### src/rtl/tbl_loader.sv
// tbl_loader: streams entries into the 256x68 seed table and arbitrates its port with 1-cycle lookups.
//   Ports: clk/rst (sync, active-high); ld_start/ld_base/ld_count begin a load;
//   ld_valid/ld_data/ld_ready carry load beats; ld_busy/ld_done/ld_err report status;
//   lk_valid/lk_A/lk_xtra/lk_ready issue lookups; rs_valid/rs_data return them one cycle later;
//   tbl_A/tbl_B/tbl_xtra/tbl_is_read/tbl_is_write/tbl_res drive the shared table port.
//   Optional macro TBL_LOAD_CKSUM_EN adds ld_cksum (16-bit running fold of loaded words).
module tbl_loader #(
  parameter int DW = 68,
  parameter int IW = 8
) (
  input  logic          clk,
  input  logic          rst,
  input  logic          ld_start,
  input  logic [IW-1:0] ld_base,
  input  logic [IW:0]   ld_count,
  input  logic          ld_valid,
  input  logic [DW-1:0] ld_data,
  output logic          ld_ready,
  output logic          ld_busy,
  output logic          ld_done,
  output logic          ld_err,
  input  logic          lk_valid,
  input  logic [DW-1:0] lk_A,
  input  logic [1:0]    lk_xtra,
  output logic          lk_ready,
  output logic          rs_valid,
  output logic [DW-1:0] rs_data,
  output logic [DW-1:0] tbl_A,
  output logic [DW-1:0] tbl_B,
  output logic [1:0]    tbl_xtra,
  output logic          tbl_is_read,
  output logic          tbl_is_write,
`ifdef TBL_LOAD_CKSUM_EN
  output logic [15:0]   ld_cksum,
`endif
  input  logic [DW-1:0] tbl_res
);
  typedef enum logic [1:0] {IDLE, LOAD, DONE} state_t;
  state_t        r_state, w_next;
  logic [IW-1:0] r_idx;
  logic [IW:0]   r_rem;
  logic          r_err;
  logic          w_cnt_ok, w_go, w_rd, w_wr;
  // legal count is 1..2**IW: nonzero, and if the top bit is set nothing else may be
  assign w_cnt_ok = (ld_count != '0) && !(ld_count[IW] && |ld_count[IW-1:0]);
  assign w_go     = (r_state == IDLE) && ld_start && w_cnt_ok;
  always_comb begin
    w_next       = r_state;
    ld_ready     = 1'b0;
    lk_ready     = 1'b0;
    ld_busy      = r_state != IDLE;
    ld_done      = r_state == DONE;
    w_rd         = 1'b0;
    w_wr         = 1'b0;
    tbl_A        = '0;
    tbl_B        = '0;
    tbl_xtra     = '0;
    if (r_state == IDLE) begin
      lk_ready = 1'b1;
      w_rd     = lk_valid;
      w_next   = w_go ? LOAD : IDLE;
    end else if (r_state == LOAD) begin
      ld_ready = 1'b1;
      w_wr     = ld_valid;
      w_next   = (ld_valid && r_rem == 1) ? DONE : LOAD;
    end else begin
      w_next = IDLE;
    end
    tbl_A        = w_wr ? ld_data : w_rd ? lk_A : '0;
    tbl_B        = w_wr ? DW'(r_idx) << 46 : '0;
    tbl_xtra     = w_rd ? lk_xtra : 2'b0;
    tbl_is_read  = w_rd;
    tbl_is_write = w_wr;
  end
  assign ld_err = r_err;
  always_ff @(posedge clk) begin
    if (rst) begin
      r_state  <= IDLE;
      r_idx    <= '0;
      r_rem    <= '0;
      r_err    <= 1'b0;
      rs_valid <= 1'b0;
      rs_data  <= '0;
    end else begin
      r_state  <= w_next;
      r_err    <= (r_state == IDLE) && ld_start && !w_cnt_ok;
      rs_valid <= w_rd;
      if (w_rd) rs_data <= tbl_res;
      if (w_go) begin
        r_idx <= ld_base;
        r_rem <= ld_count;
      end else if (w_wr) begin
        r_idx <= r_idx + 1'b1;
        r_rem <= r_rem - 1'b1;
      end
    end
  end
`ifdef TBL_LOAD_CKSUM_EN
  logic [15:0] r_cksum;
  always_ff @(posedge clk) begin
    if (rst) r_cksum <= '0;
    else if (w_go) r_cksum <= '0;
    else if (w_wr) r_cksum <= {r_cksum[14:0], r_cksum[15]} ^ ld_data[15:0] ^ ld_data[31:16]
                              ^ ld_data[47:32] ^ ld_data[63:48] ^ {12'b0, ld_data[67:64]};
  end
  assign ld_cksum = r_cksum;
`endif
endmodule

### config.mk
export PLATFORM = ihp-sg13g2
export DESIGN_NAME = tbl_loader
export DESIGN_NICKNAME = d
export VERILOG_FILES = /design/src/rtl/tbl_loader.sv
export SDC_FILE = /design/constraint.sdc
export NUM_CORES = 1
export LEC_CHECK = 0
export BUFFER_PORTS_ARGS = -buffer_cell sg13g2_buf_4
export CORE_ASPECT_RATIO = 1.2
export CORE_UTILIZATION = 39
export CTS_CLUSTER_SIZE = 4
export DETAILED_ROUTE_END_ITERATION = 16
export PLACE_DENSITY = 0.82
export SYNTH_ARGS = -nofsm -noshare
export SYNTH_HDL_FRONTEND = slang
export SYNTH_SLANG_ARGS = --single-unit
### constraint.sdc
create_clock -name clk -period 1.1 [get_ports clk]
set_input_delay 0.11 -clock clk [delete_from_list [all_inputs] [get_ports clk]]
set_output_delay 0.11 -clock clk [all_outputs]
set_load 0.02 [all_outputs]
==> metrics <==
Metal3 routed WL 18.53 mm; Distinct cells, synth 34; drt first pass iters 4; switching share of power 22.80%; Slew @ Worst Pin around 0.26 ns; CP peak stage delay 0.18 ns; FILL cells 665; Rows 44; NetSw between 2 and 2.5 mW; DRT iter0 DRCs 748; Fin Clk Skew between 0.006 and 0.007 ns; Worst-path clk slew 0.03 ns; GRT Util Overall 14.57%; wl on Metal2 between 20 and 25 mm; setup slack, reg-to-reg -0.24 ns; Vert. Die Dim 204.7 um; Comb pwr share 26.2%; vias in the first global route approximately 7000; Max-slew headroom 89.80%; htree depth 4; Detail Placement HPWL 30.77 mm; critical path cell sequence or2_1, inv_4, nand2_2, inv_8, buf_16, buf_8, a22oi_1, inv_1, buf_8; DRC viols 0; Seq pwr share 43.5%; min-delay worst type primary input to flip-flop; post-synthesis cell count 670; unrepaired setup endpoints after global routing true; yosys warns 1; nets approximately 1600; worst r2r dst r_idx[2]; Synth Area per Inst ~14 um^2; worst vdd ir 5.792 mV; # Taps 0; die area 36120 um^2; Via density 5.753; sequential share of the synthesized area 46.59%; Port Buffers ~380; startpoint types flip-flop; CTS tree done; flops & latches, synth 89; CP required 0.99 ns; pins over their fanout limit 1; critical path fanouts, max 7; Tcrit/Tclk final 127.0%; max-cap viol count 0; TritonCTS buffer count 17; crit path DAT 1.29 ns; Mapped Area 9360 um^2; Worst R2R Start r_state[0]; setup TNS -26.66 ns; clock power share between 30 and 40%; Most Frequent Cell on Critical Path buf_8; status finished with violations; CORE AREA 23470 um^2; share of layout cells above drive strength 1 about 44%; first-pass GRT wire length 57.01 mm; starting density of the core between 30% and 40%; routability congestion estimate 0.5808; worst setup path start r_state[0]; Pins Over Slew Limit 0; worst skew pair latency 0.30 ns; Synth Flop Type dfrbpq_1; CP endpoint kind output port; R2R depth 9; Antenna Cells 0; initial antenna violation count 0; CP endpoint tbl_A[28]; final worst setup slack -0.2970 ns; CP Class flip-flop to output port; Chip Width 176.4 um; DR WL Metal4 roughly 5.7 mm; clock sink count 89; Final Hold Vio Count 0; failing checks fanout limit, setup timing; Max Fclk 715.8 MHz; Final setup viols 138; Cell Count, Final, Fillers Out 1335; largest net degree at the start of global routing 17; I/O Pins 442; WL/cell 35.67 um; internal power 8.378 mW; area growth from synthesis to layout 115.8%; final core occ 86.07%; Static Leak between 400 and 500 nW; GRT overflow 0; Slowest cell on crit path dfrbpq_1; Vias 7680; DRT antenna net count 0; final worst path period need 1.397 ns; clock root buffer buf_8; Post-Route WL roughly 48 mm; DP Cell Count between 1000 and 1500; clock tree buffer depth 2; Pwr per Cell Area 537.2 nW/um^2
cell usage after synthesis, types with 4 or more instances:
master / n / share of area, %
nand2_1: 142 / 11
dfrbpq_1: 89 / 47
buf_1: 84 / 6.5
a21oi_1: 80 / 7.8
inv_1: 74 / 4.3
a22oi_1: 71 / 8.2
buf_2: 16 / 1.6
nor2_1: 16 / 1.2
and2_1: 13 / 1.3
nand3_1: 12 / 1.2
nor3_1: 8 / 0.78
o21ai_1: 6 / 0.58
buf_4: 5 / 0.78
buf_8: 5 / 1.3
xnor2_1: 5 / 0.78
nand2b_1: 4 / 0.39
nor4_2: 4 / 0.93
or4_1: 4 / 0.62
power by group through the flow:
stage,clock network (mW),registers (mW),logic (mW)
5_1_grt,3.42,4.73,2.97
4_1_cts,3.26,4.71,2.43
6_report,3.28,4.72,2.85
3_5_place_dp,0,4.74,2.02
2_1_floorplan,0,4.81,0.792
3_3_place_gp,0,4.74,2.00
how the worst min path moves through the flow:
stage                          start          to  slack (ns)  depth (start not counted)
after global routing      ld_base[0]    r_idx[0]        0.02                          3
after floorplan           tbl_res[0]  rs_data[0]        0.22                          2
after CTS                 ld_base[0]    r_idx[0]       0.003                          3
after detailed placement  tbl_res[6]  rs_data[6]        0.28                          3
after global placement    tbl_res[5]  rs_data[5]        0.28                          3
final                     ld_base[0]    r_idx[0]        0.03                          3
worst max-delay path, delay by kind of cell (launching register included):
kind                   cells  cell delay (ns)
AOI/OAI and AO/OA          1             0.09
buffers and inverters      6             0.48
DFF                        1             0.18
and+or+nand+nor            2             0.24
placed cells by master, fill, tap and decap left out, types with 2 or more instances in the layout:
cell type and n:
a21oi_1 41, a21oi_2 39, a221oi_1 3, a22oi_1 71, and2_1 13, buf_1 64, buf_16 28, buf_2 22
buf_4 343, buf_8 93, dfrbpq_1 88, dlygate4sd3_1 71, inv_1 72, inv_2 10, mux2_2 2, nand2_1 111
nand2_2 31, nand2b_1 4, nand3_1 12, nand3b_1 2, nand4_1 3, nor2_1 6, nor2_2 10, nor2b_1 2
nor3_1 5, nor3_2 6, nor4_1 2, nor4_2 4, o21ai_1 6, or2_1 2, or4_1 4, tiehi 89
tielo 60, xnor2_1 5, xor2_1 3
registers in the layout, indices dropped and copies added, names as in the netlist:
signal,flops
ld_err,1
r_idx,8
r_rem,9
r_state,2
rs_data,68
rs_valid,1
cell type report:
cell class | instances | area, um^2 | share of cell area [%]
repair buffers | 604 | 9517 | 47.11
flip-flops and latches | 89 | 4362 | 21.59
multi-input cells | 392 | 3999 | 19.80
tie cells | 149 | 1081 | 5.353
clock buffers | 17 | 749.3 | 3.709
inverters | 77 | 455.4 | 2.254
clock inverters | 7 | 38.10 | 0.1886
per-layer routing:
layer / GRT usage [%] / part of all wire (%) / vias up
Metal3: 20.24 / 39 / 582
Metal2: 38.26 / 49 / 3673
Metal5: 0 / 0.16 / -
Metal4: 1.972 / 12 / 12
Metal1: - / - / 3413
cells by family after synthesis:
group | synth area share [%]
simple gates | 19.68
buf+inv | 14.72
compound gates | 17.03
flops | 46.59
xor+xnor | 1.241
mux | 0.5817
other cells | 0.1551
stage by stage:
stage	total power [mW]	worst slack [ns]	area, um^2	hold slack, ns
floorplan	5.604	0.004694	10430	0.2158
global placement	6.735	-0.04639	16200	0.2769
detailed placement	6.764	-0.08227	16200	0.2799
CTS	10.39	-0.2438	19100	0.003071
global route	11.13	-0.3810	20200	0.01944
finish	10.85	-0.2970	20200	0.02588
repair_timing:
| item | CTS | global route |
|---|---|---|
| setup buffers | 21 | 28 |
| pin swaps | 19 | 51 |
| resized for setup | 115 | 144 |
| hold buffers | 71 | 0 |
| endpoints found under the setup margin | 142 | 159 |
| endpoints found under the hold margin | 72 | 0 |
Note: power is estimated with default switching activity, not from simulation.
